Note: the PDK is modified. The flow below ran on ASAP7 with modified .lib files, in which the cells' delays, pin capacitances and power were randomly rescaled. The results are therefore not those of the original ASAP7. The other PDK files (.lef, .gds, wire RC) are unchanged.

===== config.mk =====
export PLATFORM = asap7
export DESIGN_NAME = traffic_light_ctrl
export DESIGN_NICKNAME = d
export VERILOG_FILES = /design/src/rtl/traffic_light_ctrl.sv
export SDC_FILE = /design/constraint.sdc
export NUM_CORES = 1
export LEC_CHECK = 0
export BUFFER_PORTS_ARGS = -buffer_cell BUFx2_ASAP7_75t_R
export CORE_UTILIZATION = 50
export CORNER = WC
export DETAILED_ROUTE_END_ITERATION = 16
export GPL_TIMING_DRIVEN = 0
export PLACE_DENSITY = 0.71
export SYNTH_ARGS = -nofsm -noshare
export SYNTH_HDL_FRONTEND = slang
export SYNTH_SLANG_ARGS = --single-unit
export WC_NLDM_LIB_FILES = /design/modified/asap7sc7p5t_AO_RVT_SS_nldm_211120.lib /design/modified/asap7sc7p5t_INVBUF_RVT_SS_nldm_220122.lib /design/modified/asap7sc7p5t_OA_RVT_SS_nldm_211120.lib /design/modified/asap7sc7p5t_SIMPLE_RVT_SS_nldm_211120.lib /design/modified/asap7sc7p5t_SEQ_RVT_SS_nldm_220123.lib

===== constraint.sdc =====
# times in ps, capacitances in fF
create_clock -name CLK -period 364 [get_ports CLK]
set_input_delay 18.2 -clock CLK [delete_from_list [all_inputs] [get_ports CLK]]
set_output_delay 18.2 -clock CLK [all_outputs]
set_load 5 [all_outputs]

===== src/rtl/traffic_light_ctrl.sv =====
// traffic_light_ctrl: two-road traffic light sequencer with pedestrian walk phase and night flash mode.
// Lamp outputs are registered and decoded from the next state, so they change on the same edge as the state.
module traffic_light_ctrl #(
    parameter int T_GREEN  = 10,
    parameter int T_YELLOW = 3,
    parameter int T_ALLRED = 1,
    parameter int T_WALK   = 5,
    parameter int CNT_W    = 8
) (
    input  logic       CLK,
    input  logic       RES,
    input  logic       TICK,
    input  logic       PED_REQ,
    input  logic       FLASH,
    output logic [2:0] MAIN_LIGHT,
    output logic [2:0] SIDE_LIGHT,
    output logic       WALK,
    output logic       PED_WAIT
);
    typedef enum logic [3:0] {AR0, MG, MY, AR1, SG, SY, AR2, PW, FL} state_t;
    localparam logic [2:0] RED = 3'b100, YEL = 3'b010, GRN = 3'b001, OFF = 3'b000;

    state_t state, nxt, succ;
    logic [CNT_W-1:0] cnt, cnt_nxt, dur;
    logic blink, blink_nxt, ped_pend, pend_nxt;
    logic [2:0] main_nxt, side_nxt;

    assign dur = (state == MG || state == SG) ? CNT_W'(T_GREEN) :
                 (state == MY || state == SY) ? CNT_W'(T_YELLOW) :
                 (state == PW)                ? CNT_W'(T_WALK) : CNT_W'(T_ALLRED);

    assign succ = (state == AR0) ? MG :
                  (state == MG)  ? MY :
                  (state == MY)  ? AR1 :
                  (state == AR1) ? SG :
                  (state == SG)  ? SY :
                  (state == SY)  ? AR2 :
                  (state == AR2) ? (ped_pend ? PW : MG) : MG;

    always_comb begin
        nxt       = state;
        cnt_nxt   = cnt;
        blink_nxt = blink;
        if (state > FL) begin
            nxt       = AR0;
            cnt_nxt   = '0;
            blink_nxt = 1'b0;
        end else if (TICK) begin
            if (FLASH && state != FL) begin
                nxt       = FL;
                cnt_nxt   = '0;
                blink_nxt = 1'b1;
            end else if (state == FL) begin
                nxt       = FLASH ? FL : AR2;
                cnt_nxt   = '0;
                blink_nxt = FLASH & ~blink;
            end else if (cnt == dur - 1'b1) begin
                nxt     = succ;
                cnt_nxt = '0;
            end else begin
                cnt_nxt = cnt + 1'b1;
            end
        end
        // serving the request wins over a press in the same cycle
        pend_nxt = (state == AR2 && nxt == PW) ? 1'b0 : (ped_pend | (PED_REQ && state != PW));
        main_nxt = (nxt == MG) ? GRN : (nxt == MY) ? YEL : (nxt == FL) ? (blink_nxt ? YEL : OFF) : RED;
        side_nxt = (nxt == SG) ? GRN : (nxt == SY) ? YEL : (nxt == FL) ? (blink_nxt ? YEL : OFF) : RED;
    end

    always_ff @(posedge CLK or negedge RES) begin
        if (!RES) begin
            state      <= AR0;
            cnt        <= '0;
            blink      <= 1'b0;
            ped_pend   <= 1'b0;
            MAIN_LIGHT <= RED;
            SIDE_LIGHT <= RED;
            WALK       <= 1'b0;
        end else begin
            state      <= nxt;
            cnt        <= cnt_nxt;
            blink      <= blink_nxt;
            ped_pend   <= pend_nxt;
            MAIN_LIGHT <= main_nxt;
            SIDE_LIGHT <= side_nxt;
            WALK       <= (nxt == PW);
        end
    end

    assign PED_WAIT = ped_pend;
endmodule


===== asap7_excerpts/config.mk =====
# Excerpt of asap7/config.mk
# A value set with ?= is a default, which the design's own settings replace.
export DONT_USE_CELLS          = *x1p*_ASAP7* *xp*_ASAP7*
export DONT_USE_CELLS          += SDF* ICG*
export IO_PLACER_H             ?= M4
export IO_PLACER_V             ?= M5
export MIN_ROUTING_LAYER       ?= M2
export MIN_CLK_ROUTING_LAYER   ?= M4
export MAX_ROUTING_LAYER       ?= M7

===== asap7_excerpts/tech.lef =====
# Excerpt of asap7/lef/asap7_tech_1x_201209.lef
LAYER M1
  TYPE ROUTING ;
  DIRECTION VERTICAL ;
  PITCH 0.036 ;
  WIDTH 0.018 ;
END M1
LAYER M2
  TYPE ROUTING ;
  DIRECTION HORIZONTAL ;
  WIDTH 0.018 ;
  PITCH 0.045 0.036 ;
END M2
LAYER M3
  TYPE ROUTING ;
  DIRECTION VERTICAL ;
  PITCH 0.036 ;
  WIDTH 0.018 ;
END M3
LAYER M4
  TYPE ROUTING ;
  DIRECTION HORIZONTAL ;
  PITCH 0.048 ;
  WIDTH 0.024 ;
END M4
LAYER M5
  TYPE ROUTING ;
  DIRECTION VERTICAL ;
  PITCH 0.048 ;
  WIDTH 0.024 ;
END M5
LAYER M6
  TYPE ROUTING ;
  DIRECTION HORIZONTAL ;
  PITCH 0.064 ;
  WIDTH 0.032 ;
END M6
LAYER M7
  TYPE ROUTING ;
  DIRECTION VERTICAL ;
  PITCH 0.064 ;
  WIDTH 0.032 ;
  TYPE ROUTING ;
  DIRECTION VERTICAL ;
END M7
# Excerpt of asap7/lef/asap7sc7p5t_28_R_1x_220121a.lef
SITE asap7sc7p5t
  CLASS CORE ;
  SIZE 0.054 BY 0.270 ;
END asap7sc7p5t

===== asap7_excerpts/setRC.tcl =====
# Excerpt of asap7/setRC.tcl
# kohm/um and fF/um, for estimates until the routed wires are extracted.
set_layer_rc -layer M2 -resistance 4.62311E-02 -capacitance 1.84542E-01
set_layer_rc -layer M3 -resistance 3.63251E-02 -capacitance 1.53955E-01
set_layer_rc -layer M4 -resistance 2.03083E-02 -capacitance 1.89434E-01
set_layer_rc -layer M5 -resistance 1.93005E-02 -capacitance 1.71593E-01
set_layer_rc -layer M6 -resistance 1.18619E-02 -capacitance 1.76146E-01
set_layer_rc -layer M7 -resistance 1.25311E-02 -capacitance 1.47030E-01
set_wire_rc -signal -resistance 3.23151E-02 -capacitance 1.73323E-01
set_wire_rc -clock -resistance 5.13971E-02 -capacitance 1.44549E-01

===== asap7_excerpts/modified/cells.lib =====
/* Modified .lib (not the original ASAP7 values) */
/* An excerpt, not the whole library; the values are the modified ones that the flow read. It holds,
   for a selection of cell families, the type with the most instances after synthesis of the first
   run. Some cells of the worst setup path after layout of the first run are included. Delay tables
   are given for some arcs of that path, cut to the rows and columns near its slews and loads. Of an
   arc's conditions, only those that set its delay on the path are kept. Further tables are
   examples, with their first few index points only. Units and nominal conditions, the same in each
   file, are given once. Other cells, attributes and tables are omitted. */
/* /design/modified/asap7sc7p5t_AO_RVT_SS_nldm_211120.lib (modified) */
library (asap7sc7p5t_AO_RVT_SS_nldm_211120) {
  delay_model : table_lookup;
  capacitive_load_unit (1,ff);
  leakage_power_unit : "1pW";
  time_unit : "1ps";
  voltage_unit : "1V";
  nom_voltage : 0.63;
  lu_table_template (delay_template_7x7_x1) {
    variable_1 : input_net_transition;
    variable_2 : total_output_net_capacitance;
  }
  cell (AO21x1_ASAP7_75t_R) {
    area : 0.08748;
    leakage_power () {
      value : 718.006;
    }
    pin (Y) {
      direction : output;
      function : "(A1 * A2) + (B)";
      max_capacitance : 46.08;
    }
    pin (A1) {
      direction : input;
      capacitance : 0.601972;
    }
    pin (A2) {
      direction : input;
      capacitance : 0.618055;
    }
    pin (B) {
      direction : input;
      capacitance : 0.619095;
    }
  }
  cell (AO32x2_ASAP7_75t_R) {
    area : 0.13122;
    pin (Y) {
      direction : output;
      function : "(A1 * A2 * A3) + (B1 * B2)";
      max_capacitance : 92.16;
      timing () {
        related_pin : "A3";
        timing_sense : positive_unate;
        timing_type : combinational;
        when : "(A1 * A2 * !B1 * !B2)";
        cell_rise (delay_template_7x7_x1) {
          index_1 ("10, 20");
          index_2 ("1.44, 2.88");
          values ( \
            "25.5373, 29.5413", \
            "26.8565, 30.8725" \
          );
        }
      }
    }
    pin (A1) {
      direction : input;
      capacitance : 0.553651;
    }
    pin (A2) {
      direction : input;
      capacitance : 0.448467;
    }
    pin (A3) {
      direction : input;
      capacitance : 0.503738;
    }
    pin (B1) {
      direction : input;
      capacitance : 0.487856;
    }
    pin (B2) {
      direction : input;
      capacitance : 0.436773;
    }
  }
}
/* /design/modified/asap7sc7p5t_INVBUF_RVT_SS_nldm_220122.lib (modified) */
library (asap7sc7p5t_INVBUF_RVT_SS_nldm_211120) {
  lu_table_template (delay_template_7x7_x1) {
    variable_1 : input_net_transition;
    variable_2 : total_output_net_capacitance;
  }
  power_lut_template (power_template_7x7_x1) {
    variable_1 : input_transition_time;
    variable_2 : total_output_net_capacitance;
  }
  cell (BUFx6f_ASAP7_75t_R) {
    area : 0.1458;
    leakage_power () {
      value : 4073.55;
    }
    pin (Y) {
      direction : output;
      function : "A";
      max_capacitance : 184.32;
      timing () {
        related_pin : "A";
        timing_sense : positive_unate;
        timing_type : combinational;
        cell_fall (delay_template_7x7_x1) {
          index_1 ("10, 20");
          index_2 ("5.76, 11.52, 23.04");
          values ( \
            "22.0552, 26.3546, 34.0583", \
            "24.7882, 29.1353, 36.8316" \
          );
        }
      }
    }
    pin (A) {
      direction : input;
      capacitance : 1.20878;
    }
  }
  cell (INVx1_ASAP7_75t_R) {
    area : 0.04374;
    leakage_power () {
      value : 360.651;
    }
    pin (Y) {
      direction : output;
      function : "!A";
      max_capacitance : 46.08;
      internal_power () {
        related_pin : "A";
        rise_power (power_template_7x7_x1) {
          index_1 ("5, 10");
          index_2 ("0.72, 1.44");
          values ( \
            "0.0651973, 0.0662038", \
            "0.0633336, 0.0647682" \
          );
        }
      }
    }
    pin (A) {
      direction : input;
      capacitance : 0.654006;
    }
  }
  cell (INVx2_ASAP7_75t_R) {
    area : 0.05832;
    pin (Y) {
      direction : output;
      function : "!A";
      max_capacitance : 92.16;
      timing () {
        related_pin : "A";
        timing_sense : negative_unate;
        timing_type : combinational;
        cell_rise (delay_template_7x7_x1) {
          index_1 ("10, 20");
          index_2 ("1.44, 2.88, 5.76");
          values ( \
            "9.08302, 13.0315, 20.7375", \
            "11.9769, 16.0926, 23.795" \
          );
        }
      }
    }
    pin (A) {
      direction : input;
      capacitance : 1.25358;
    }
  }
}
/* /design/modified/asap7sc7p5t_OA_RVT_SS_nldm_211120.lib (modified) */
library (asap7sc7p5t_OA_RVT_SS_nldm_211120) {
  lu_table_template (delay_template_7x7_x1) {
    variable_1 : input_net_transition;
    variable_2 : total_output_net_capacitance;
  }
  power_lut_template (power_template_7x7_x1) {
    variable_1 : input_transition_time;
    variable_2 : total_output_net_capacitance;
  }
  cell (OA211x2_ASAP7_75t_R) {
    area : 0.11664;
    pin (Y) {
      direction : output;
      function : "(A1 * B * C) + (A2 * B * C)";
      max_capacitance : 92.16;
      timing () {
        related_pin : "A2";
        timing_sense : positive_unate;
        timing_type : combinational;
        cell_fall (delay_template_7x7_x1) {
          index_1 ("5, 10");
          index_2 ("1.44, 2.88");
          values ( \
            "25.3063, 28.4893", \
            "26.0034, 29.1835" \
          );
        }
      }
    }
    pin (A1) {
      direction : input;
      capacitance : 0.520396;
    }
    pin (A2) {
      direction : input;
      capacitance : 0.553613;
    }
    pin (B) {
      direction : input;
      capacitance : 0.419683;
    }
    pin (C) {
      direction : input;
      capacitance : 0.431429;
    }
  }
  cell (OA21x2_ASAP7_75t_R) {
    area : 0.10206;
    leakage_power () {
      value : 1247.84;
    }
    pin (Y) {
      direction : output;
      function : "(A1 * B) + (A2 * B)";
      max_capacitance : 92.16;
      internal_power () {
        related_pin : "B";
        when : "(!A1 * A2)";
        rise_power (power_template_7x7_x1) {
          index_1 ("5, 10, 20");
          index_2 ("1.44, 2.88, 5.76");
          values ( \
            "0.0949813, 0.0991537, 0.103041", \
            "0.0936523, 0.0976778, 0.101632", \
            "0.0914077, 0.095053, 0.0990019" \
          );
        }
      }
    }
    pin (A1) {
      direction : input;
      capacitance : 0.589956;
    }
    pin (A2) {
      direction : input;
      capacitance : 0.624363;
    }
    pin (B) {
      direction : input;
      capacitance : 0.611349;
    }
  }
}
/* /design/modified/asap7sc7p5t_SIMPLE_RVT_SS_nldm_211120.lib (modified) */
library (asap7sc7p5t_SIMPLE_RVT_SS_nldm_211120) {
  lu_table_template (delay_template_7x7_x1) {
    variable_1 : input_net_transition;
    variable_2 : total_output_net_capacitance;
  }
  cell (AND3x1_ASAP7_75t_R) {
    area : 0.08748;
    leakage_power () {
      value : 1070.54;
    }
    pin (Y) {
      direction : output;
      function : "(A * B * C)";
      max_capacitance : 46.08;
      timing () {
        related_pin : "A";
        timing_sense : positive_unate;
        timing_type : combinational;
        cell_rise (delay_template_7x7_x1) {
          index_1 ("5, 10");
          index_2 ("0.72, 1.44");
          values ( \
            "18.7705, 22.1852", \
            "19.4791, 22.8736" \
          );
        }
      }
    }
    pin (A) {
      direction : input;
      capacitance : 0.570615;
    }
    pin (B) {
      direction : input;
      capacitance : 0.531578;
    }
    pin (C) {
      direction : input;
      capacitance : 0.530757;
    }
  }
  cell (NAND2x1_ASAP7_75t_R) {
    area : 0.08748;
    leakage_power () {
      value : 560.945;
    }
    pin (Y) {
      direction : output;
      function : "(!A) + (!B)";
      max_capacitance : 46.08;
      timing () {
        related_pin : "A";
        timing_sense : negative_unate;
        timing_type : combinational;
        cell_rise (delay_template_7x7_x1) {
          index_1 ("5, 10, 20");
          index_2 ("0.72, 1.44");
          values ( \
            "12.2279, 16.1052", \
            "13.5711, 17.4817", \
            "16.461, 20.3478" \
          );
        }
      }
    }
    pin (A) {
      direction : input;
      capacitance : 0.850907;
    }
    pin (B) {
      direction : input;
      capacitance : 0.850488;
    }
  }
  cell (NOR2x1_ASAP7_75t_R) {
    area : 0.08748;
    leakage_power () {
      value : 865.619;
    }
    pin (Y) {
      direction : output;
      function : "(!A * !B)";
      max_capacitance : 46.08;
      timing () {
        related_pin : "A";
        timing_sense : negative_unate;
        timing_type : combinational;
        cell_rise (delay_template_7x7_x1) {
          index_1 ("5, 10");
          index_2 ("0.72, 1.44, 2.88");
          values ( \
            "11.4347, 15.2477, 22.7907", \
            "12.773, 16.6143, 24.1883" \
          );
        }
      }
    }
    pin (A) {
      direction : input;
      capacitance : 1.04363;
    }
    pin (B) {
      direction : input;
      capacitance : 1.06078;
    }
  }
  cell (OR2x2_ASAP7_75t_R) {
    area : 0.08748;
    leakage_power () {
      value : 918.681;
    }
    pin (Y) {
      direction : output;
      function : "(A) + (B)";
      max_capacitance : 92.16;
    }
    pin (A) {
      direction : input;
      capacitance : 0.473034;
    }
    pin (B) {
      direction : input;
      capacitance : 0.486821;
    }
  }
  cell (OR5x1_ASAP7_75t_R) {
    area : 0.11664;
    pin (Y) {
      direction : output;
      function : "(A) + (B) + (C) + (D) + (E)";
      max_capacitance : 46.08;
      timing () {
        related_pin : "D";
        timing_sense : positive_unate;
        timing_type : combinational;
        cell_fall (delay_template_7x7_x1) {
          index_1 ("10, 20, 40");
          index_2 ("0.72, 1.44");
          values ( \
            "40.2821, 44.3215", \
            "41.3942, 45.4328", \
            "43.2705, 47.3058" \
          );
        }
      }
    }
    pin (A) {
      direction : input;
      capacitance : 0.483058;
    }
    pin (B) {
      direction : input;
      capacitance : 0.434739;
    }
    pin (C) {
      direction : input;
      capacitance : 0.433194;
    }
    pin (D) {
      direction : input;
      capacitance : 0.434474;
    }
    pin (E) {
      direction : input;
      capacitance : 0.47167;
    }
  }
  cell (TIEHIx1_ASAP7_75t_R) {
    area : 0.04374;
    leakage_power () {
      value : 0.744823;
    }
    pin (H) {
      direction : output;
      function : "1";
    }
  }
  cell (XNOR2x1_ASAP7_75t_R) {
    area : 0.17496;
    leakage_power () {
      value : 1562.11;
    }
    pin (Y) {
      direction : output;
      function : "(A * B) + (!A * !B)";
      max_capacitance : 46.08;
      timing () {
        related_pin : "A";
        timing_sense : positive_unate;
        timing_type : combinational;
        when : "B";
        cell_rise (delay_template_7x7_x1) {
          index_1 ("5, 10");
          index_2 ("0.72, 1.44");
          values ( \
            "14.8064, 16.5905", \
            "15.5591, 17.3017" \
          );
        }
      }
    }
    pin (A) {
      direction : input;
      capacitance : 1.46276;
    }
    pin (B) {
      direction : input;
      capacitance : 1.47202;
    }
  }
}
/* /design/modified/asap7sc7p5t_SEQ_RVT_SS_nldm_220123.lib (modified) */
library (asap7sc7p5t_SEQ_RVT_SS_nldm_220123) {
  lu_table_template (delay_template_7x7) {
    variable_1 : input_net_transition;
    variable_2 : total_output_net_capacitance;
  }
  power_lut_template (passive_power_template_7x1) {
    variable_1 : input_transition_time;
  }
  cell (DFFASRHQNx1_ASAP7_75t_R) {
    area : 0.37908;
    leakage_power () {
      value : 2402.63;
    }
    pin (QN) {
      direction : output;
      function : "IQN";
      max_capacitance : 46.08;
      timing () {
        related_pin : "CLK";
        timing_sense : non_unate;
        timing_type : rising_edge;
        cell_rise (delay_template_7x7) {
          index_1 ("20, 40, 80");
          index_2 ("0.72, 1.44, 2.88");
          values ( \
            "44.5343, 49.0186, 56.4328", \
            "48.3526, 52.8256, 60.2382", \
            "54.3472, 58.8203, 66.2343" \
          );
        }
      }
    }
    pin (CLK) {
      direction : input;
      capacitance : 0.499079;
      internal_power () {
        when : "(!D * !RESETN * !SETN * !QN)";
        rise_power (passive_power_template_7x1) {
          index_1 ("5, 10");
          values ( \
            "0.210145, 0.208589" \
          );
        }
      }
    }
    pin (D) {
      direction : input;
      capacitance : 0.606983;
    }
    pin (RESETN) {
      direction : input;
      capacitance : 0.809629;
    }
    pin (SETN) {
      direction : input;
      capacitance : 1.18037;
    }
    ff (IQN,IQNN) {
      clear : "!SETN";
      clocked_on : "CLK";
      next_state : "!D";
      preset : "!RESETN";
    }
  }
}

The following results are with the modified .lib, not the original.
# Word level (Yosys, flattened, before mapping)

Index checks and enable logic that the tools add are counted.

Output and inout port bits: 8
Logic and storage cells: 70
Register bits after elaboration: 21
Input port bits: 5

Eq/ne operators: 17
Add/subtract/negate cells: 2
Magnitude comparators: 1
Multiplexer cells: 33
Reduce and logical (&&, ||, !) cells: 7
Bitwise logic cells: 3

Operators with widths:

| kind                                                                     | count |
|---|---|
| 3-bit two-way mux                                                        | 15 |
| 8-bit two-way mux                                                        | 5 |
| 4-bit by 3-bit equality test with 1-bit output (second input constant)   | 7 |
| 4-bit two-way mux                                                        | 7 |
| 4-bit by 2-bit equality test with 1-bit output (second input constant)   | 3 |
| 8-bit by 1-bit adder with 8-bit output (second input constant)           | 1 |
| 4-bit by 1-bit equality test with 1-bit output (second input constant)   | 2 |
| 4-bit equality test (second input constant)                              | 2 |
| 8-bit equality test                                                      | 1 |
| 1-bit two-way mux                                                        | 5 |
| 4-bit by 1-bit subtractor with 5-bit output (second input constant)      | 1 |
| 4-bit greater-than comparator (second input constant)                    | 1 |
| 4-bit logical NOT                                                        | 1 |
| 4-bit by 3-bit inequality test with 1-bit output (second input constant) | 1 |
| 4-bit inequality test (second input constant)                            | 1 |
| 1-bit logical AND                                                        | 3 |
| 1-bit logical OR                                                         | 2 |
| 2-bit two-way mux                                                        | 1 |
| 2-bit nonzero test                                                       | 1 |
| 1-bit AND                                                                | 1 |
| 1-bit NOT                                                                | 1 |
| 1-bit OR                                                                 | 1 |

# Longest topological paths before layout

Gate-level depths: netlist of the first run.

Depth in word-level cells: 17
Mapped depth: 11
Gate-level depth less buffers: 9

# Worst setup path before layout of the first run

OpenSTA, ideal clock, no wires.

Kind: flip-flop to flip-flop
Start point: register state[0]
End point: register MAIN_LIGHT[1]
Path slack: 52.1 ps
Stages on the path, launching flop included: 12
Library setup time: 18.4 ps
Clock period less this slack: 311.9 ps
Buffers on the path: 3
Arrival time: 293.5 ps
Data required time: 345.6 ps
Cell sequence: DFFASRHQNx1 -> BUFx6f -> XNOR2x1 -> OR4x1 -> AO221x1 -> AO21x1 -> BUFx6f -> OA21x2 -> OA211x2 -> BUFx12f -> INVx2 -> AO32x2

Longest elaborated chain between the ends: 17
Elaborated cells between the ends (all ways): 42
Classes of those cells: add/sub (1); order compare (1); eq/ne (13); mux (23); reduce/logical (4)

Ends and longest elaborated chain:

| element                                                                                              | line | source |
|---|---|---|
| start, declared                                                                                      | 23   | `state_t state, nxt, succ;` |
| start signal, assigned                                                                               | 80   | `state <= nxt;` |
| parallel branches: the longest is 12 deep, another holds 4-bit by 1-bit subtractor with 5-bit output | -    |  |
| 4-bit two-way mux *                                                                                  | 44   | `if (state > FL) begin` |
| via nxt[0]                                                                                           | 23   |  |
| 4-bit equality test                                                                                  | 66   | `main_nxt = (nxt == MG) ? GRN : (nxt == MY) ? YEL : (nxt == FL) ? (blink_nxt ? YEL : OFF) : RED;` |
| 3-bit two-way mux (2 in a row)                                                                       | 66   |  |
| 3-bit two-way mux *                                                                                  | 66   |  |
| via main_nxt[1]                                                                                      | 26   | `logic [2:0] main_nxt, side_nxt;` |
| end signal, assigned                                                                                 | 84   | `MAIN_LIGHT <= main_nxt;` |
| end, declared                                                                                        | 15   | `output logic [2:0] MAIN_LIGHT,` |

Mark *: on every way through the listed nets, which the timed path passes.
A chain may end at the register's enable or synchronous reset.

# Worst setup path after layout of the first run

Start point: register state[3]
End point: register MAIN_LIGHT[1]

Same word-level chain as after synthesis.

# The excerpt's cells in the synthesized netlist of the first run

Instances and area:

| library cell     | count | total area (µm²) |
|---|---|---|
| DFFASRHQNx1      | 21    | 7.961 |
| INVx1            | 20    | 0.875 |
| OA21x2           | 11    | 1.123 |
| AND3x1           | 9     | 0.787 |
| NAND2x1          | 6     | 0.525 |
| OA211x2          | 5     | 0.583 |
| OR2x2            | 4     | 0.350 |
| BUFx6f           | 3     | 0.437 |
| AO21x1           | 3     | 0.262 |
| INVx2            | 3     | 0.175 |
| OR5x1            | 2     | 0.233 |
| NOR2x1           | 2     | 0.175 |
| XNOR2x1          | 1     | 0.175 |
| AO32x2           | 1     | 0.131 |
| TIEHIx1          | 1     | 0.044 |
| other types (21) | 39    | 4.666 |
| all cells        | 131   | 18.502 |

# Worst setup path after layout of the first run, arc by arc

With extracted wires. A load is pins plus wire; the timer also models wire resistance, so a delay can differ from the table's value at that load.

Kind: flip-flop to flip-flop
Launch clock arrival: 53.5 ps

Arc by arc:

| library cell | arc       | edges        | wire delay to the input (ps) | input transition (ps) | load capacitance (fF) | cell delay (ps) |
|---|---|---|---|---|---|---|
| DFFASRHQNx1  | CLK -> QN | rise -> rise | 0.0                          | 42.3                  | 1.04                  | 50.7 |
| BUFx4f       | A -> Y    | rise -> rise | 0.0                          | 19.0                  | 5.63                  | 25.3 |
| INVx1        | A -> Y    | rise -> fall | 0.7                          | 20.8                  | 1.79                  | 15.9 |
| OR5x1        | D -> Y    | fall -> fall | 0.1                          | 19.0                  | 0.56                  | 40.4 |
| AO221x1      | B2 -> Y   | fall -> fall | 0.0                          | 13.6                  | 0.88                  | 27.6 |
| AO21x1       | B -> Y    | fall -> fall | 0.1                          | 12.6                  | 1.56                  | 23.4 |
| BUFx6f       | A -> Y    | fall -> fall | 0.2                          | 14.5                  | 6.69                  | 23.7 |
| OA21x2       | A1 -> Y   | fall -> fall | 0.9                          | 15.0                  | 0.56                  | 18.5 |
| OA211x2      | A2 -> Y   | fall -> fall | 0.0                          | 6.9                   | 2.63                  | 28.0 |
| BUFx12f      | A -> Y    | fall -> fall | 0.4                          | 16.1                  | 7.28                  | 21.8 |
| INVx2        | A -> Y    | fall -> rise | 0.8                          | 11.5                  | 1.24                  | 8.9 |
| AO32x2       | A3 -> Y   | rise -> rise | 0.1                          | 10.2                  | 1.01                  | 24.3 |

Arrival time: 365.4 ps
Data required time: 401.1 ps
Path slack: 35.7 ps

The following results are with the modified .lib, not the original.
==> results.ini, run 1 <==
[synth]
synth.area.top_cells=DFFASRHQNx1, OA21x2, OAI21x1
synth.top_cell.area_share=0.430
synthSimpleGateAreaFrac=0.196
synth_comb_area_leader=compound AO/OA/AOI/OAI gates
synth.distinct_cells=36
yosysWarnings=1
netlist_area_um2=18.5
yosys_register_bits=21
synthAdderAreaFrac=0
synthXorXnorAreaFrac=0.0189
syn_inst=131
synth.avg_cell_area_um2=0.141
yosysTopAreaCell=DFFASRHQNx1
yosysSeqAreaShare=0.430
synth-compound-area-share=0.233

[cells_and_area]
final_nets=175
syn2layout_area_growth_pct=18.8
post-route-util=0.612
n_fill_cell=204
antennaDiodeCount=0
layout_common_cells=DFFASRHQNx1, TIEHIx1, INVx1, BUFx2, OA21x2
drive_above_1_share=0.337
multiInputGateArea_um2=8.30
regArea_um2=7.96

[drt]
drt-m2-wl_um=121
final_antenna_net_count=0
drc=0
num_vias=1271
first_pass_iters=2
drt-initial-drc-count=52
wl_m4_um=16
wl_m3_um=145
wl_um=295
maxUsedRoutingLayer=M5
vias_per_cell=5.97
wl_per_cell_um=1.38

[power]
peakVddDrop_v=0.00357
p_per_area_nw_per_um2=12300
netSwitchingFraction=0.465
p_leak_nw=127
pwr-share-clk=0.096
comb_power_share=0.645
switching_power_mw=0.125
p_int_mw=0.144
sequentialPowerShare=0.259

[timing]
hold_viol_final=0
post-route-period-util=0.902
period_minus_slack_ps=328
drv_slew=0
setup_slack_ps=35.7
skew_ps=5.37
rsz0062_at_grt=false
fmax_ghz=3.05
max_slew_margin=0.606
hold-worst-slack_ps=7.47
worst_pin_slew_ps=126
tns_ps=0
setup_viol=0

[die]
ios=13
core_area_um2=35.9
row_count=22
die_y_um=8.08
dieWidth_um=8.08
initial_core_util=0.515
die-area_um2=65.3

[clock_network]
cts_buffers=3
cts_root_buf=BUFx2
path_clk_slew_ps=42
clk_path_buf_depth=2
cts_tree=done
cts_post_setup_buffers_inserted=0
cts_max_level=1
clk_latency_ps=54
clock_sinks=21

[global_route]
grt_overflow_total=0
grt_pass1_wl_um=513
grt_max_degree=22
grt_usage=0.0605
grt_pass1_vias=1194

[critical_path]
critPathBufInv=5
critPathTopFamily=compound AO/OA/AOI/OAI gates
criticalPathCategory=flip-flop to flip-flop
critPathLaunchType=flip-flop
arrival_ps=365
rr_worst_depth=11
reg2reg_setup_slack_ps=36
cp_max_fo=8
r2r_start=state[3]$_DFF_PN0_
crit_slowest_cell=DFFASRHQNx1
path_cells=BUFx4f > INVx1 > OR5x1 > AO221x1 > AO21x1 > BUFx6f > OA21x2 > OA211x2 > BUFx12f > INVx2 > AO32x2
r2r_end=MAIN_LIGHT[1]$_DFF_PN0_
slowest_delay_ps=51
endpoint_kind=flip-flop
critPathRequiredTime_ps=401

[flow_run]
max-cap-violations=0

[placed_design]
port_buffers=12
place_ws_ps=38.3
place_congestion=0.503
place_hpwl_um=232

[min_path]
hold_path_end=cnt[0]$_DFFE_PN0P_
worstHoldPathType=input port to flip-flop
hold_depth=3
worstHoldStart=TICK

[outcome]
status=completed

## flip-flops by register name, indices dropped and copies added (netlist names)
| register | flops |
|---|---|
| WALK | 1 |
| cnt | 8 |
| PED_WAIT | 1 |
| MAIN_LIGHT | 3 |
| blink | 1 |
| SIDE_LIGHT | 3 |
| state | 4 |
## worst max path at each step
stage,from,endpoint,slack [ps],cells past startpoint
floorplan,state[0]$_DFF_PN0_,MAIN_LIGHT[1]$_DFF_PN0_,52,11
global placement,state[0]$_DFF_PN0_,MAIN_LIGHT[1]$_DFF_PN0_,44,11
detailed placement,state[0]$_DFF_PN0_,MAIN_LIGHT[1]$_DFF_PN0_,38,11
CTS,state[0]$_DFF_PN0_,MAIN_LIGHT[1]$_DFF_PN0_,36,11
global route,state[0]$_DFF_PN0_,MAIN_LIGHT[1]$_DFF_PN0_,28,11
finish,state[3]$_DFF_PN0_,MAIN_LIGHT[1]$_DFF_PN0_,36,11
## worst min-delay path, cell delays in order
cell    delay (ps)
BUFx2           24
AND5x1          20
AO21x1          16
## through the flow
stage	power [mW]	instances	area, µm²
2_1_floorplan	0.220	151	19.4
3_3_place_gp	0.242	207	21.5
3_5_place_dp	0.245	207	21.5
4_1_cts	0.271	213	22.0
5_1_grt	0.281	213	22.0
6_report	0.269	213	22.0
## power by group through the flow
stage | registers [mW] | logic, mW | clock network, mW
6_report | 0.0696 | 0.174 | 0.0260
5_1_grt | 0.0703 | 0.182 | 0.0286
4_1_cts | 0.0697 | 0.174 | 0.0269
3_5_place_dp | 0.0711 | 0.174 | 0
3_3_place_gp | 0.0708 | 0.171 | 0
2_1_floorplan | 0.0702 | 0.150 | 0
## cells by family (layout without fill, tap and decap cells)
family          count (synthesis)  count (layout)
simple gates                   38              38
other cells                     1              21
flops                          21              21
buf+inv                        32              50
compound gates                 37              37
xor+xnor                        2               2
## Yosys cell counts
cell type and n:
AND2x2 2, AND3x1 9, AND3x2 1, AND4x1 3, AND5x1 1, AO21x1 3, AO221x1 1, AO31x2 1
AO32x1 2, AO32x2 1, AOI21x1 2, AOI22x1 1, BUFx12f 1, BUFx2 2, BUFx4f 2, BUFx6f 3
DFFASRHQNx1 21, INVx1 20, INVx2 3, INVx3 1, NAND2x1 6, NAND2x2 1, NAND3x1 1, NOR2x1 2
OA211x2 5, OA21x2 11, OA22x2 1, OAI21x1 8, OAI22x1 1, OR2x2 4, OR3x1 4, OR4x1 2
OR5x1 2, TIEHIx1 1, XNOR2x1 1, XOR2x1 1
## area by class of cell
type,count,share of cell area
Buffer,8,0.0491
Clock buffer,4,0.0133
Inverter,24,0.0511
Multi-Input combinational cell,77,0.378
Sequential cell,21,0.362
Tap cell,44,0.0584
Tie cell,21,0.0418
Timing Repair Buffer,14,0.0464
## what timing repair did
item,in CTS,in global routing
resized for setup,0,0
endpoints found under the hold margin,20,0
hold buffers,2,0
## metal layers
| layer | GRT usage | vias to the layer above |
|---|---|---|
| M6 | 0 | 0 |
| M5 | 0.0258 | 0 |
| M1 | - | 500 |
| M2 | 0.136 | 708 |
| M3 | 0.121 | 51 |
| M4 | 0.0126 | 12 |
| M7 | 0 | - |
Note: power is estimated with default switching activity, not from simulation.
==> inputs of run 2 (changes only) <==
--- a/config.mk
+++ b/config.mk
@@ -6,6 +6,7 @@
 export NUM_CORES = 1
 export LEC_CHECK = 0
 export BUFFER_PORTS_ARGS = -buffer_cell BUFx2_ASAP7_75t_R
+export CORE_ASPECT_RATIO = 1.5
 export CORE_UTILIZATION = 50
 export CORNER = WC
 export DETAILED_ROUTE_END_ITERATION = 16
The following results are with the modified .lib, not the original.
==> run 2 against run 1 <==
- critical path depth did not move
- total power fell by 0.27%
- count of clock-buffer cells in the layout did not move
- die area rose by 0.75%
- routed wire length rose by 3.1%
- via count rose by 1.2%
- fmax rose by 0.44%
- clock power barely moved
- setup slack improved by 1.4 ps
- cell count rose by 4.7%
==> results.ini, run 2 (synthesis gave the netlist of run 1 again) <==
[critical_path]
arrival_ps=368  ; +3 ps
critPathTopFamily=compound AO/OA/AOI/OAI gates
r2r_start=state[0]$_DFF_PN0_
rr_worst_depth=11  ; unchanged
r2r_end=MAIN_LIGHT[1]$_DFF_PN0_
critPathRequiredTime_ps=406  ; +4 ps
path_cells=BUFx6f > XNOR2x1 > OR4x1 > AO221x1 > AO21x1 > BUFx6f > OA21x2 > OA211x2 > BUFx12f > INVx2 > AO32x2
critPathBufInv=4  ; -1
crit_cells=11  ; unchanged
reg2reg_setup_slack_ps=37  ; about the same
criticalPathCategory=flip-flop to flip-flop
crit_top_cell=BUFx6f
crit_end=MAIN_LIGHT[1]$_DFF_PN0_
slowest_delay_ps=55  ; +5 ps
endpoint_kind=flip-flop
startpoint=state[0]$_DFF_PN0_
critPathLaunchType=flip-flop
crit_slowest_cell=DFFASRHQNx1
cp_max_fo=9  ; +1

[cells_and_area]
drive_above_1_share=0.337  ; unchanged
top_regs=cnt x8, state x4
design_area_um2=22.3  ; +1.3%
syn2layout_area_growth_pct=20.3
antennaDiodeCount=0  ; unchanged
largest_register_ffs=8  ; unchanged
n_fill_cell=201  ; -1.5%
layout_common_cells=DFFASRHQNx1, TIEHIx1, INVx1, BUFx2, OA21x2
final_nets=175  ; unchanged
largest-register=cnt

[die]
core_area_um2=35.8  ; -0.28%
row_count=27  ; +23%
ios=13  ; unchanged
dieWidth_um=6.97  ; -14%
die_y_um=9.45  ; +17%
initial_core_util=0.516  ; +0.00147
die-area_um2=65.8  ; +0.75%

[clock_network]
clock_sinks=21  ; unchanged
clk_latency_ps=55  ; about the same
cts_buffers=3  ; unchanged
cts_tree=done
cts_post_setup_buffers_inserted=0  ; unchanged
clk_path_buf_depth=2  ; unchanged
cts_root_buf=BUFx2
ctsResizeCount=0  ; unchanged
path_clk_slew_ps=45  ; +3 ps
cts_max_level=1  ; unchanged

[global_route]
grt_overflow_total=0  ; unchanged
grt_max_degree=22  ; unchanged
grt_usage=0.0582  ; -0.00233
grt_pass1_vias=1220  ; +2.2%
grt_pass1_wl_um=503  ; -1.9%

[flow_run]
max-cap-violations=0  ; unchanged

[min_path]
worstHoldPathType=input port to async pin

[drt]
final_antenna_net_count=0  ; unchanged
wl_um=304  ; +3.1%
vias_per_cell=5.77  ; -3.4%
drt-initial-drc-count=23  ; -56%
drc=0  ; unchanged
wl_per_cell_um=1.36  ; -1.6%
num_vias=1286  ; +1.2%
first_pass_iters=2  ; unchanged

[timing]
rsz0062_at_grt=false
fmax_ghz=3.06  ; +0.44%
drv_slew=0  ; unchanged
post-route-period-util=0.898  ; -0.00396
period_minus_slack_ps=327  ; -1.44 ps
hold_viol_final=0  ; unchanged
tns_ps=0  ; unchanged
worst_pin_slew_ps=127  ; +0.766 ps
skew_ps=6.35  ; +0.975 ps
setup_slack_ps=37.1  ; +1.44 ps
setup_viol=0  ; unchanged
max_slew_margin=0.604  ; -0.00239

[placed_design]
port_buffers=12  ; unchanged
place_ws_ps=42.3  ; +4.04 ps
place_hpwl_um=233  ; +0.56%
place_congestion=0.516  ; +2.6%
placed_cell_area_um2=21.8  ; +1.4%

[power]
p_per_area_nw_per_um2=12100  ; -1.6%
p_leak_nw=127  ; unchanged
peakVddDrop_v=0.00718  ; +100%

[outcome]
status=completed

[run 2: cell counts in the layout (fill, tap and decap cells not counted)]
Identical to the previous run, type by type.
[run 2: worst min path at each step]
stage	end	cells past startpoint	slack, ps	start
finish	state[0]$_DFF_PN0_	2	8	RES
global route	cnt[0]$_DFFE_PN0P_	3	7	TICK
CTS	cnt[0]$_DFFE_PN0P_	3	7	TICK
detailed placement	cnt[7]$_DFFE_PN0P_	1	47	cnt[7]$_DFFE_PN0P_
global placement	cnt[7]$_DFFE_PN0P_	1	46	cnt[7]$_DFFE_PN0P_
floorplan	MAIN_LIGHT[2]$_DFF_PN1_	0	-5	RES
[run 2: per-layer routing]
metal	GRT usage	vias to the layer above	share of wire	wire (µm)
M1	-	499	-	-
M6	0	0	0	0
M5	0.0243	0	0.036	11
M2	0.116	732	0.38	114
M3	0.127	41	0.54	164
M7	0	-	0	0
M4	0.0137	14	0.046	14
[run 2: worst reg2reg max path, delay by kind of cell, from the launching register on]
kind | cells | stage delay, ps
AO/OA/AOI/OAI | 5 | 122
buffers and inverters | 4 | 83
AND/OR/NAND/NOR | 1 | 33
XOR/XNOR | 1 | 21
flip-flops | 1 | 55
[run 2: area by class of cell]
| class | count | area [µm²] | share of cell area |
|---|---|---|---|
| timing repair buffer | 14 | 1.02 | 0.0458 |
| tap | 54 | 1.57 | 0.0707 |
| clock buffer | 4 | 0.292 | 0.0131 |
| buffer | 8 | 1.08 | 0.0485 |
| multi-input combinational | 77 | 8.30 | 0.373 |
| tie | 21 | 0.919 | 0.0413 |
| inverter | 24 | 1.12 | 0.0504 |
| sequential | 21 | 7.96 | 0.358 |
[run 2: timing repair]
item                                    in CTS  in global routing
hold buffers                                 2                  0
endpoints found under the setup margin       0                  0
endpoints found under the hold margin       20                  0
[run 2: report_power, final]
group | internal (mW) | leakage (nW) | total (mW) | switching [mW]
Sequential | 0.0617 | 26.0 | 0.0697 | 0.00804
Clock | 0.00946 | 2.72 | 0.0263 | 0.0168
Combinational | 0.0728 | 97.9 | 0.172 | 0.0996
[run 2: stage by stage]
step           hold slack (ps)  utilization  power, mW  instances
2_1_floorplan            -5.36            -      0.220        151
5_1_grt                   6.78        0.621      0.279        223
3_3_place_gp              46.4        0.609      0.241        217
4_1_cts                   6.87        0.621      0.270        223
6_report                  7.97        0.621      0.268        223
3_5_place_dp              46.8        0.609      0.244        217
